$ cat config.mk
export PLATFORM = ihp-sg13g2
export DESIGN_NAME = quad_input_stage
export DESIGN_NICKNAME = d
export VERILOG_FILES = /design/src/rtl/quad_input_stage.sv
export SDC_FILE = /design/constraint.sdc
export NUM_CORES = 1
export LEC_CHECK = 0
export BUFFER_PORTS_ARGS = -buffer_cell sg13g2_buf_2
export CAP_MARGIN = 5
export CORE_MARGIN = 20
export CORE_UTILIZATION = 35
export CTS_BUF_LIST = sg13g2_buf_16
export DETAILED_ROUTE_END_ITERATION = 12
export MAX_ROUTING_LAYER = Metal4
export PLACE_DENSITY_LB_ADDON = 0.25
export SLEW_MARGIN = 20
export SYNTH_ARGS = -nofsm -noshare
export SYNTH_HDL_FRONTEND = slang
export SYNTH_SLANG_ARGS = --single-unit
$ cat constraint.sdc
create_clock -name clk -period 1.79 [get_ports clk]
set_input_delay 0.358 -clock clk [delete_from_list [all_inputs] [get_ports clk]]
set_output_delay 0.358 -clock clk [all_outputs]
set_load 0.1 [all_outputs]
$ cat src/rtl/quad_input_stage.sv
// Quadrature encoder front end: pin synchroniser, per-bit noise filter and
// Gray-code decoder producing inc/dec pulses and a sticky illegal-step flag.
module quad_input_stage #(
    parameter int FILTER = 4,
    parameter bit FULL   = 1'b1
) (
    input  logic       clk,
    input  logic       rst,
    input  logic [1:0] q,
    input  logic       err_clr,
    output logic       inc,
    output logic       dec,
    output logic       err,
    output logic [1:0] q_filt,
    output logic       ready
);

    typedef enum logic [1:0] {
        S_RESET,
        S_INIT,
        S_RUN
    } state_t;

    localparam logic [3:0] FLT = 4'(FILTER);

    state_t          state;
    logic [1:0]      sync1;
    logic [1:0]      sync2;
    logic [1:0]      prev;
    logic [1:0]      init_cnt;
    logic [1:0][3:0] fcnt;

    logic [1:0] nat;
    logic [1:0] nat_prev;
    logic [1:0] d;
    logic       fwd;
    logic       rev;
    logic       bad;

    always_comb begin
        nat      = {q_filt[1], q_filt[1] ^ q_filt[0]};
        nat_prev = {prev[1], prev[1] ^ prev[0]};
        d        = nat - nat_prev;
        bad      = (d == 2'd2);
        if (FULL) begin
            fwd = (d == 2'd1);
            rev = (d == 2'd3);
        end else begin
            // x1 mode counts only the wrap through nat 3 <-> 0
            fwd = (nat_prev == 2'd3) && (nat == 2'd0);
            rev = (nat_prev == 2'd0) && (nat == 2'd3);
        end
    end

    always_ff @(posedge clk) begin
        if (rst) begin
            state    <= S_RESET;
            sync1    <= '0;
            sync2    <= '0;
            prev     <= '0;
            init_cnt <= '0;
            fcnt     <= '0;
            q_filt   <= '0;
            inc      <= 1'b0;
            dec      <= 1'b0;
            err      <= 1'b0;
            ready    <= 1'b0;
        end else begin
            sync1 <= q;
            sync2 <= sync1;
            inc   <= 1'b0;
            dec   <= 1'b0;
            unique case (state)
                S_RESET: begin
                    state    <= S_INIT;
                    init_cnt <= '0;
                end
                S_INIT: begin
                    // filter bypassed so pins resting non-zero load silently
                    q_filt <= sync2;
                    prev   <= q_filt;
                    fcnt   <= '0;
                    if (init_cnt == 2'd2) begin
                        state <= S_RUN;
                        ready <= 1'b1;
                    end else begin
                        init_cnt <= init_cnt + 2'd1;
                    end
                end
                S_RUN: begin
                    prev <= q_filt;
                    inc  <= fwd;
                    dec  <= rev;
                    if (bad) begin
                        err <= 1'b1;
                    end else if (err_clr) begin
                        err <= 1'b0;
                    end
                    for (int i = 0; i < 2; i++) begin
                        if (sync2[i] != q_filt[i]) begin
                            if (fcnt[i] + 4'd1 == FLT) begin
                                q_filt[i] <= sync2[i];
                                fcnt[i]   <= '0;
                            end else begin
                                fcnt[i] <= fcnt[i] + 4'd1;
                            end
                        end else begin
                            fcnt[i] <= '0;
                        end
                    end
                end
                default: state <= S_RESET;
            endcase
        end
    end

endmodule

# Yosys cells after proc, flatten, opt, wreduce, memory -nomap -nowiden
# Index checks and enable logic that the tools add are counted.
# classes
addsub	4
n_mul	0
n_div	0
magnitude_cmp	0
eq_ne	16
shift	0
mux	16
bitwise_logic	3
n_reduce_logical	12
# ops
op	count
two-way mux 4 bit	4
one-hot mux 8 bit (2 select lines)	1
!= test 2 bit, second input constant	6
adder 4 x 1 -> 4 bit, second input constant	2
== test 2 bit, second input constant	4
== test 4 x 3 -> 1 bit, second input constant	2
one-hot mux 2 bit (2 select lines)	2
AND reduction 2 bit	4
two-way mux 1 bit	6
one-hot mux 2 bit (3 select lines)	1
AND reduction 3 bit	2
nonzero test 2 bit	3
== test 2 x 1 -> 1 bit, second input constant	2
two-way mux 2 bit	2
OR reduction 2 bit	2
adder 2 x 1 -> 2 bit, second input constant	1
zero test 2 bit	1
!= test 1 bit	2
subtractor 2 bit	1
XOR 1 bit	2
inverter 1 bit	1
# word_totals
reg_bits	24
latchBits	0
ram_bits	0
romBits	0
out_inout_bits	6
word_cells	64
mem_count	0

# Longest topological paths before layout
# Gate-level depths: netlist (run 1).
# depth
word_depth	5
mapped_depth	6
mapped_depth_nobuf	4

# Worst setup path before layout (run 1)
# Ideal clock, no wire load.
# synth_timing
path_kind	register -> register
startpoint	reg q_filt[1]
endpoint	reg q_filt[1]
setup_time_ps	122
arrival_time_ps	1111
slack_ps	557
path_stages_with_launch	5
n_path_buf	0
synth_period_minus_slack_ps	1233
cell_sequence	dfrbpq_1 xnor2_1 nor3_2 a21oi_1 mux2_1
# synth_between
elab_chain_len	3
# synth_lines
item	line	text
start, declared	14	output logic [1:0] q_filt,
start signal, assigned	80	q_filt <= sync2;
start signal, assigned by index	102	q_filt[i] <= sync2[i];
!= test 1 bit	100	if (sync2[i] != q_filt[i]) begin
!= test 2 bit (no line)	--	
AND reduction 3 bit (no line)	--	
# Every way passes these cells.
# A chain may end at the register's enable or synchronous reset.

# Worst setup path in the final report (run 1)
# layout_timing
startpoint	reg state[1]
endpoint	reg q_filt[1]
# layout_between
elab_chain_len	3
elab_cells_between_ends	7
classes_between	eq/ne: 4; mux: 1; reduce/logical: 2
# layout_lines
item	line	text
start, declared	26	state_t state;
start signal, assigned	57	state <= S_RESET;
start signal, assigned	75	state <= S_INIT;
start signal, assigned	84	state <= S_RUN;
== test 2 bit or == test 2 x 1 -> 1 bit (tied branches)	73	unique case (state)
!= test 2 bit (no line) or nonzero test 2 bit (tied branches)	--	
AND reduction 3 bit (no line)	--	
# Several ways; a longest one is shown, not always the timed one.

==> results of run 1 <==
## path summary, 6_finish.rpt
path | start | end | slack [ns]
max | state[1]$_SDFFE_PP0P_ | q_filt[1]$_SDFFE_PP0P_ | 0.77
min | sync1[1]$_SDFF_PP0_ | sync2[1]$_SDFF_PP0_ | 0.25
min reg2reg | sync1[1]$_SDFF_PP0_ | sync2[1]$_SDFF_PP0_ | 0.25
max reg2reg | state[1]$_SDFFE_PP0P_ | q_filt[1]$_SDFFE_PP0P_ | 0.77
## worst max-delay path: stages, from the launching register on
cell and delay [ns]:
dfrbpq_1 0.21, nand2b_1 0.14, buf_1 0.18, nor3_2 0.14, a21oi_1 0.09, mux2_1 0.14
## power by group
group / total (mW) / internal [mW] / switching, mW
clock network: 0.564 / 0.406 / 0.157
logic: 0.0540 / 0.0213 / 0.0327
registers: 0.746 / 0.740 / 0.00611
## cells in the mapped netlist (3+ instances only)
cell      count
dfrbpq_1     24
a21oi_1      12
nor2_1       12
nor2b_1      11
nand2_1       9
o21ai_1       6
xnor2_1       6
nand3b_1      5
a22oi_1       4
inv_1         3
mux2_1        3
nand2b_1      3
nor3_1        3
nor4_1        3
## cell usage in the layout (no fill, tap or decap)
cell type  netlist  final
a22oi_1          4      4
xnor2_1          6      6
xor2_1           1      1
nor3_1           3      3
dfrbpq_1        24     24
nor2b_2          1      1
a221oi_1         1      1
tiehi            1     24
nor2_1          12     12
nand2_1          9      9
and2_1           1      1
inv_1            3      3
buf_1            2      8
mux2_1           3      3
or2_1            1      1
buf_16           1      5
o21ai_1          6      6
nand2b_1         3      3
or3_1            1      1
nor2b_1         11     11
nand3_1          1      1
nand3b_1         5      5
nor3_2           2      2
nor4_1           3      3
buf_2            0     10
and3_1           1      1
a21o_1           1      1
a21oi_1         12     12
and4_1           1      1
## state kept, by name, indices dropped and copies added (netlist names)
signal	flops
prev	2
err	1
init_cnt	2
state	2
sync1	2
sync2	2
q_filt	2
ready	1
inc	1
fcnt	8
dec	1
## logic make-up (layout without fill, tap and decap cells)
logic type / count (synthesis) / count (layout)
AO/OA/AOI/OAI: 24 / 24
XOR/XNOR: 7 / 7
buffers and inverters: 9 / 26
flip-flops: 24 / 24
multiplexers: 3 / 3
other: 1 / 24
AND/OR/NAND/NOR: 55 / 55
## cell type report
cell class	instances	share of cell area, %
clock buffers	5	8.57
inverters	3	0.617
multi-input cells	89	34.2
flip-flops and latches	24	44.4
tie cells	24	6.58
repair buffers	18	5.62
## routing by layer
metal | vias to the layer above | share of wire, % | wire length (µm) | GRT usage (%)
Metal2 | 374 | 56 | 1690 | 8.85
Metal1 | 502 | - | - | -
Metal5 | - | 0 | 0 | -
Metal3 | 26 | 41 | 1250 | 4.71
Metal4 | 0 | 3.2 | 98 | 0.0339
==> summary by stage, run 1 <==
Detailed routing
The first TritonRoute pass finished after 4 iterations. Detailed routing inserted a total of 902 vias. For this run, design rule violations remaining after detail routing come to 0. Wires add up to 3.04 mm. The post-detailed-route wirelength per cell is 18.7 µm. The mean number of vias per cell is 5.53. The count of nets left with antenna violations once routing finished came out at 0. The iteration-0 DRC count of the detailed router is 74.

Floorplan
The area inside the core boundary is 5990 µm². The floorplan die area is 14300 µm². The floorplan step set the die height to 120 µm. During tapcell insertion the tool placed 0 well taps.

The effective utilization at floorplan is 37.0%. The floorplan has 20 rows. In this run the horizontal extent of the chip is 120 µm. The number of placed I/O pins is 11.

Timing
Across all setup checks in the final design, the least slack found is 0.770 ns. The time the worst path needs with I/O delays and setup is 1.02 ns. Headroom to the max-slew limit came out at 91.2%.

Setup repair after global routing left no endpoint under its margin. The final count of pins violating max slew is 0. The count of endpoints failing hold in the final timing report is 0. The max-fanout violation count was 0. The final count of negative-setup-slack endpoints is 0. The fraction of the cycle the final worst path needs is 57.0%.

The worst clock skew on the final layout is 0.00104 ns. The worst-margin pin slew is 0.220 ns. The aggregate negative setup slack is 0 ns.

The worst slack on hold paths is 0.255 ns. The upper clock frequency limit is 980 MHz.

Clocking
The root buffer selected by CTS is buf_16. The cts-stage hold buffer count is 0. The clock buffer count from CTS is 5. The clock network latency to the later pin of the worst-skew pair is 0.13 ns. CTS built an H-tree with a depth of 2.

The clock net in this run drives a total of 24 sinks. TritonCTS built the clock tree. The clock passes through at most 2 buffers. After clock tree synthesis, the setup repair step added 0 buffers. After clock tree synthesis, the repair step resized 0 gates.

The clock-pin slew of the registers on the worst-case setup and hold paths is 0.02 ns.

Setup path
Data on the critical path is required at its endpoint by 1.81 ns. The worst reg2reg path depth is 5. The worst setup path is captured at a register. The arrival time of the worst setup path is 1.04 ns.

The worst setup path is of the reg -> reg kind. The top fanout value on the critical path is 7. STA classifies the critical path startpoint as a register.

Synth
For this run, the leading register cell type out of synthesis is dfrbpq_1. The share of the synthesized netlist area taken by xor and xnor gates is 4.58%. The number of library cell types mapped by synthesis is 30. The sequential fraction of the synthesis area is 53.0%. For this run, the number of Yosys warnings is 1. Dividing the synthesized area by the synthesized cell count gives 18.0 µm². The share of cell area taken by muxes after synthesis is 2.46%. By area, the combinational part of the netlist is dominated by simple AND/OR/NAND/NOR gates. Ranked by total cell area, the synthesized netlist is headed by dfrbpq_1 53%, a21oi_1 4.9%, nor2b_1 4.5%. Counting flops and latches in the post-synthesis netlist gives 24.

The fraction of synthesized cell area taken by the top area cell type is 53.0%. The cell type contributing the most total cell area after synthesis is dfrbpq_1. After Yosys synthesis, and, or, nand and nor cells account for 23.2% of the synthesized area.

The cell area that synthesis handed to floorplanning was 2220 µm². Counting every instance in the synthesized netlist gives 123. The share of the synthesized area in compound gates (AO/OA/AOI/OAI) is 10.6%.

Layout
The area overhead of the layout relative to synthesis is 19.4%. The repair_antennas step left the layout with diodes totalling 0. The final-stage net count is 170.

The finished cells cover 2650 µm². The sequential cells in the finished layout cover a total of 1180 µm². At the end of the flow the core is filled with cells to 44.2%. The final standard cell count with taps included and fillers excluded is 163. The area taken by multi-input logic gates is 905 µm².

The layout cell share with drive strength beyond 1 is 11.0%. Fill cells in the final layout number 363.

Status
The run finished with clean final reports.

Worst hold path
The worst hold path belongs to the class reg -> reg. Along the worst hold path, the cell count comes to 1.

Place
The wire-length estimate of the detail-placed layout is 2.34 mm. Timing analysis after detailed placement gives a worst setup slack of 0.750 ns. The count of buffers from port buffering is 10. Summing all placed instances gives a cell area of 2420 µm². The placed instance count is 158.

The congestion estimate from routability-driven global placement came to 0.583.

Power and ir drop
In this run the static leakage power is 220 nW. The peak supply drop is 1260 µV. In this run the power density over the cells is 515 nW/µm².

The total power draw is 1.36 mW.

Global routing
The number of global-route vias before repair came to 837. The largest net degree at the start of global routing is 9. The first global-routing pass estimated 4.94 mm of wire.

Global routing used 4.55% of the available tracks across all layers. The number of antenna violations at the first check in global routing came to 0. The total congestion overflow is 0.

Run
The tool flagged a number of max-cap violations equal to 0.
(Power assumes the default switching activity.)
==> run 2: changes to the inputs <==
clock period = 1 ns   (was 1.79 ns; I/O delays follow)
==> summary by stage, run 2 (same netlist as run 1, synthesis figures left out) <==
Clocking
TritonCTS built the clock tree. The number of clock sinks is 24 (unchanged). The post-CTS resize count came to 0 (unchanged). The clock buffer count from CTS is 5 (unchanged). The H-tree depth is 2 (unchanged).

In this run the clock root is driven by a buf_16. The clock network latency to the later pin of the worst-skew pair is 0.13 ns (about the same). The post-CTS setup repair buffer count is 0 (unchanged). The cts-stage hold buffer count is 0 (unchanged).

The clock-pin slew of the registers on the worst-case setup and hold paths is 0.02 ns (about the same). The maximum root-to-sink buffer count came to 2 (unchanged).

Timing
The worst clock skew on the final layout is 0.000588 ns (-0.000452 ns). The final count of pins violating max slew is 0 (unchanged). The normalized max-slew margin is 91.4% (+0.13 points). The fraction of the cycle the final worst path needs was 91.2% (+34 points). The count of endpoints failing hold in the final timing report is 0 (unchanged). The final count of negative-setup-slack endpoints is 0 (unchanged).

The slack of the critical path came to 0.0883 ns (-0.681 ns). Setup repair after global routing left no endpoint under its margin. The worst-margin pin slew is 0.216 ns (-0.00330 ns). The upper clock frequency limit is 1100 MHz (+12%). The max-fanout violation count is 0 (unchanged). The time the worst path needs with I/O delays and setup is 0.912 ns (-0.109 ns).

Power and ir drop
The power spent charging and discharging nets is 0.353 mW (+80%). The sequential share of power is 54.6% (about the same). The power per unit of standard cell area is 915 nW/µm² (+78%). The design internal power is 2.10 mW (+80%). The clock group share of total power came to 41.5% (+0.2 points).

The peak supply drop is 7340 µV (+480%). The share of power burned in combinational logic is 4.0% (about the same). The standby leakage power is 219 nW (-0.65%). The net switching fraction of the power came to 14.4% (+0.028 points).

Global routing
The wire length of the first global-routing pass was 5.16 mm (+4.4%). The number of global-route vias before repair is 883 (+5.5%). The largest net degree at the start of global routing is 9 (unchanged). The total routing resource utilization after global routing is 4.72% (+0.17 points). The total congestion overflow was 0 (unchanged).

The number of antenna violations at the first check in global routing came to 0 (unchanged).

Layout
The library cell used most frequently in the layout, excluding fill and tap cells, is tiehi. The post-route cell area is 2680 µm² (+1.2%). The register with the most flip-flops in the final layout is fcnt.

The layout cell share with drive strength beyond 1 is 12.6% (+1.5 points). The number of fill cells was 362 (-0.28%). The count of inserted antenna diode cells is 0 (unchanged).

The final-stage net count came to 172 (+1.2%). The final standard cell count with taps included and fillers excluded is 167 (+2.5%). The area overhead of the layout relative to synthesis is 20.8%. The footprint of the flip-flops and latches is 1180 µm² (+0.31%).

The number of flip-flops in the largest register was 8 (unchanged). In the layout the commonest cells are 24 x tiehi, 22 x dfrbpq_1, 12 x nor2_1, 12 x a21oi_1. The area taken by multi-input logic gates is 905 µm² (unchanged).

Place
The count of buffers from port buffering is 10 (unchanged). The half-perimeter wire length after placement is 2.43 mm (+3.8%). The total cell area at the placement stage is 2440 µm² (+0.82%). The placed instance count is 160 (+1.3%). The final weighted congestion of routability-driven global placement is 0.578 (-0.70%).

The worst setup timing slack at the placement stage was 0.0770 ns (-0.673 ns).

Setup path
The sort of element at the end of the critical path is a register. The critical path data required time is 1.02 ns (-0.79 ns). The number of buffer and inverter instances along the worst setup path is 1 (unchanged). The arrival time of the worst setup path was 0.93 ns (-0.11 ns).

The delay contributed by the slowest stage of the critical path is 0.22 ns (about the same). The top fanout value on the critical path is 6 (-1). The critical path startpoint category is a register. The kind of cell with the highest combined delay along the critical path is simple AND/OR/NAND/NOR gates. The worst setup path is of the reg -> reg kind. The end of the worst register-to-register path is q_filt[0]$_SDFFE_PP0P_.

On the critical path, the stage with the largest delay is an instance of nor2b_1. The slack of the worst reg-to-reg path is 0.09 ns (-0.68 ns). The worst reg2reg path depth is 4 (-1). Walking the worst path, the cells encountered are buf_1 > nor2b_1 > nor2_1 > mux2_1. The launch point of the worst reg-to-reg path is state[0]$_SDFFE_PP0P_.

Worst hold path
The worst hold path terminates at sync1[0]$_SDFF_PP0_. In this run the worst hold path is classified as in -> reg. The number of stages on the worst hold path is 2 (+1). The critical hold path startpoint is q[0].

Detailed routing
The wire length on Metal2 is 1.69 mm (+0.24%). The Metal4 routed wirelength came to 78 µm (-20%). The mean number of vias per cell was 5.29 (-4.3%). After detailed routing, no signal wire sits above Metal4. The post-detailed-route wirelength per cell was 18.8 µm (+0.62%). The wire length on Metal3 was 1.36 mm (+8.7%). The number of vias in the routed layout is 884 (-2.0%). The count of nets left with antenna violations after detail routing is 0 (unchanged).

The total wire length was 3.14 mm (+3.1%). The detailed-router iteration count before antenna repair is 4 (unchanged). The iteration-0 DRC count of the detailed router is 25 (-66%). The post-route DRC violation count is 0 (unchanged).

Floorplan
The number of placed I/O pins is 11 (unchanged). The horizontal die dimension is 120 µm (unchanged). The total number of tap cells is 0 (unchanged). The floorplan die area is 14300 µm² (unchanged). The number of core rows came to 20 (unchanged). The effective utilization at floorplan came to 37.0% (unchanged). The die height came to 120 µm (unchanged). The area inside the core boundary is 5990 µm² (unchanged).

Run
The number of violations of the max-capacitance limit is 0 (unchanged).

Status
The run finished with clean final reports.
## run 2: how the worst max path moves through the flow
stage	startpoint	endpoint	slack, ns	cells after the start
after floorplan	q_filt[1]$_SDFFE_PP0P_	q_filt[1]$_SDFFE_PP0P_	-0.02	4
final	state[0]$_SDFFE_PP0P_	q_filt[0]$_SDFFE_PP0P_	0.09	4
after detailed placement	state[0]$_SDFFE_PP0P_	ready$_SDFFE_PP0P_	0.08	4
after global routing	state[0]$_SDFFE_PP0P_	state[1]$_SDFFE_PP0P_	0.02	4
after CTS	state[0]$_SDFFE_PP0P_	ready$_SDFFE_PP0P_	0.07	4
after global placement	state[0]$_SDFFE_PP0P_	ready$_SDFFE_PP0P_	0.12	4
## run 2: stage by stage
stage / hold WS [ns] / TNS [ns] / utilization (%) / power (mW)
final: 0.219 / 0 / 44.7 / 2.45
after global routing: 0.218 / 0 / 44.7 / 2.52
after CTS: 0.211 / 0 / 44.7 / 2.48
after detailed placement: 0.252 / 0 / 40.8 / 1.44
after global placement: 0.254 / 0 / 40.8 / 1.44
after floorplan: 0.246 / -0.0185 / - / 1.43
## run 2: cell type report
type	instances	share of cell area [%]
multi-input cells	89	33.8
clock inverters	2	0.407
tie cells	24	6.50
inverters	3	0.610
repair buffers	20	6.17
flip-flops and latches	24	44.0
clock buffers	5	8.47
## run 2: power by group through the flow
| stage | logic (mW) | clock network, mW | registers [mW] |
|---|---|---|---|
| floorplan | 0.0734 | 0 | 1.35 |
| global placement | 0.0943 | 0 | 1.35 |
| detailed placement | 0.0968 | 0 | 1.35 |
| CTS | 0.0970 | 1.05 | 1.34 |
| global route | 0.108 | 1.08 | 1.34 |
| finish | 0.0974 | 1.02 | 1.34 |
## run 2: layer usage
layer | vias up | track usage, %
Metal4 | 0 | 0
Metal1 | 504 | -
Metal3 | 10 | 5.11
Metal5 | - | -
Metal2 | 370 | 8.92
==> run 3: changes to the inputs <==
CTS_BUF_LIST = sg13g2_buf_4 sg13g2_buf_8   (was sg13g2_buf_16)
==> summary by stage, run 3 (same netlist as run 1, synthesis figures left out) <==
Status
The run finished with clean final reports.

Global routing
The wire length of the first global-routing pass is 5.18 mm (+0.41%). The total congestion overflow was 0 (unchanged). The number of antenna violations at the first check in global routing is 0 (unchanged). The total routing resource utilization after global routing came to 4.69% (-0.030 points). The largest net degree at the start of global routing is 9 (unchanged). The number of global-route vias before repair is 891 (+0.91%).

Detailed routing
The number of vias in the routed layout is 891 (+0.79%). The count of nets left with antenna violations after detail routing was 0 (unchanged). The total wire length is 3.14 mm (about the same). The iteration-0 DRC count of the detailed router is 45 (+80%). The detailed-router iteration count before antenna repair is 4 (unchanged). The post-route DRC violation count is 0 (unchanged). The post-detailed-route wirelength per cell is 18.8 µm (about the same).

The mean number of vias per cell is 5.34 (+0.79%).

Timing
The final count of pins violating max slew was 0 (unchanged). The normalized max-slew margin was 91.4% (about the same). Setup repair after global routing left no endpoint under its margin. The time the worst path needs with I/O delays and setup is 0.923 ns (+0.0115 ns). The count of endpoints failing hold in the final timing report was 0 (unchanged).

The upper clock frequency limit is 1080 MHz (-1.2%). The final count of negative-setup-slack endpoints is 0 (unchanged). The worst clock skew on the final layout is 0.00256 ns (+0.00197 ns). The aggregate negative setup slack is 0 ns (unchanged).

The worst-margin pin slew is 0.216 ns (-0.0000453 ns). The max-fanout violation count is 0 (unchanged). The fraction of the cycle the final worst path needs is 92.3% (+1.1 points).

Power and ir drop
The standby leakage power came to 222 nW (+1.4%). The sequential share of power came to 73.0% (+18 points). The design internal power is 1.55 mW (-26%). The power spent charging and discharging nets came to 0.274 mW (-22%). The peak supply drop was 5620 µV (-23%). The power per unit of standard cell area is 722 nW/µm² (-21%). The clock group share of total power is 21.7% (-20 points). The net switching fraction of the power is 15.1% (+0.66 points). The share of power burned in combinational logic was 5.4% (+1.4 points).

Clocking
The cts-stage hold buffer count is 0 (unchanged). The number of clock sinks is 24 (unchanged). TritonCTS built the clock tree. The clock network latency to the later pin of the worst-skew pair is 0.19 ns (+0.06 ns). The clock buffer count from CTS was 5 (unchanged). The clock-pin slew of the registers on the worst-case setup and hold paths is 0.05 ns (+0.03 ns). The root buffer selected by CTS is buf_4. The post-CTS resize count is 0 (unchanged).

The H-tree depth was 2 (unchanged). The maximum root-to-sink buffer count is 2 (unchanged). The post-CTS setup repair buffer count is 0 (unchanged).

Setup path
The top fanout value on the critical path is 6 (unchanged). For this design, the slowest cell found on the critical path is dfrbpq_1. The critical path depth in cells is 5 (+1).

The worst setup path is launched from a register. The number of buffer and inverter instances along the worst setup path is 1 (unchanged). The worst reg2reg path depth is 5 (+1). The category of cells accounting for the largest share of critical-path delay is simple AND/OR/NAND/NOR gates. The delay contributed by the slowest stage of the critical path came to 0.20 ns (-0.02 ns). The critical path data required time is 1.08 ns (+0.06 ns).

The critical path goes through nand2b_1 > buf_2 > nor3_2 > a21oi_1 > mux2_1. STA classifies the critical path endpoint as a register. The class of the most critical setup path is reg -> reg.

The arrival time of the worst setup path is 1.00 ns (+0.07 ns).

Place
The count of buffers from port buffering came to 10 (unchanged). The final weighted congestion of routability-driven global placement is 0.578 (unchanged). The placed instance count is 160 (unchanged). The half-perimeter wire length after placement is 2.43 mm (unchanged). The total cell area at the placement stage is 2440 µm² (unchanged).

Layout
The number of flip-flops in the largest register is 8 (unchanged). The utilization after layout is 42.2% (-2.6 points). Leaving out fill and tap cells, the most frequent cell in the layout is tiehi. Compared with the post-synthesis result, the final layout area differs by 13.8%.

The count of inserted antenna diode cells came to 0 (unchanged). The post-route cell area is 2520 µm² (-5.8%). In the layout the commonest cells are 24 x tiehi, 22 x dfrbpq_1, 12 x nor2_1, 12 x a21oi_1. The final-stage net count is 172 (unchanged). The final standard cell count with taps included and fillers excluded is 167 (unchanged). The layout cell share with drive strength beyond 1 was 12.6% (unchanged). fcnt holds more flip-flops than any other register.

Run
The number of violations of the max-capacitance limit is 0 (unchanged).

Floorplan
The effective utilization at floorplan is 37.0% (unchanged). The floorplan die area is 14300 µm² (unchanged). The horizontal die dimension was 120 µm (unchanged). The die height is 120 µm (unchanged). The number of placed I/O pins came to 11 (unchanged).

The total number of tap cells came to 0 (unchanged). The number of core rows was 20 (unchanged). The area inside the core boundary is 5990 µm² (unchanged).

Worst hold path
The number of stages on the worst hold path is 2 (unchanged). The min-delay analysis places its worst path in the category in -> reg.
-- run 3: area by class of cell --
| cell class | instances | area (µm²) |
|---|---|---|
| inverters | 3 | 16.3 |
| repair buffers | 20 | 165 |
| flip-flops and latches | 24 | 1180 |
| clock inverters | 2 | 10.9 |
| clock buffers | 5 | 72.6 |
| multi-input cells | 89 | 905 |
| tie cells | 24 | 174 |
| fillers | 380 | 3460 |
-- run 3: power by group through the flow --
stage | Clock, mW | Combinational, mW | Sequential (mW)
after floorplan | 0 | 0.0734 | 1.35
final | 0.394 | 0.0975 | 1.33
after global routing | 0.452 | 0.108 | 1.33
after global placement | 0 | 0.0943 | 1.35
after CTS | 0.422 | 0.0969 | 1.33
after detailed placement | 0 | 0.0968 | 1.35
-- run 3: worst register-to-register path: cells and delay by family, from the launching register on --
| family | cells | stage delay (ns) |
|---|---|---|
| AOI/OAI and AO/OA | 1 | 0.10 |
| and+or+nand+nor | 2 | 0.24 |
| DFF | 1 | 0.20 |
| muxes | 1 | 0.14 |
| buffers and inverters | 1 | 0.13 |
-- run 3: path summary, 6_finish.rpt --
kind	startpoint	endpoint	slack [ns]
hold / removal	q[0]	sync1[0]$_SDFF_PP0_	0.16
setup reg to reg	state[0]$_SDFFE_PP0P_	q_filt[1]$_SDFFE_PP0P_	0.08
setup / recovery	state[0]$_SDFFE_PP0P_	q_filt[1]$_SDFFE_PP0P_	0.08
hold reg to reg	sync1[1]$_SDFF_PP0_	sync2[1]$_SDFF_PP0_	0.26
-- run 3: through the flow --
| step | setup WS, ns | hold WS, ns | power [mW] |
|---|---|---|---|
| final | 0.0768 | 0.156 | 1.82 |
| after global routing | 0.00414 | 0.144 | 1.89 |
| after CTS | 0.0645 | 0.146 | 1.85 |
| after detailed placement | 0.0770 | 0.252 | 1.44 |
| after global placement | 0.115 | 0.254 | 1.44 |
| after floorplan | -0.0185 | 0.246 | 1.43 |
-- run 3: routing by layer --
layer	part of all wire [%]	GRT usage, %	up-vias	wire (µm)
Metal1	-	-	502	-
Metal2	55	8.85	379	1710
Metal3	44	5.09	10	1390
Metal4	1.1	0	0	34
Metal5	0	-	-	0
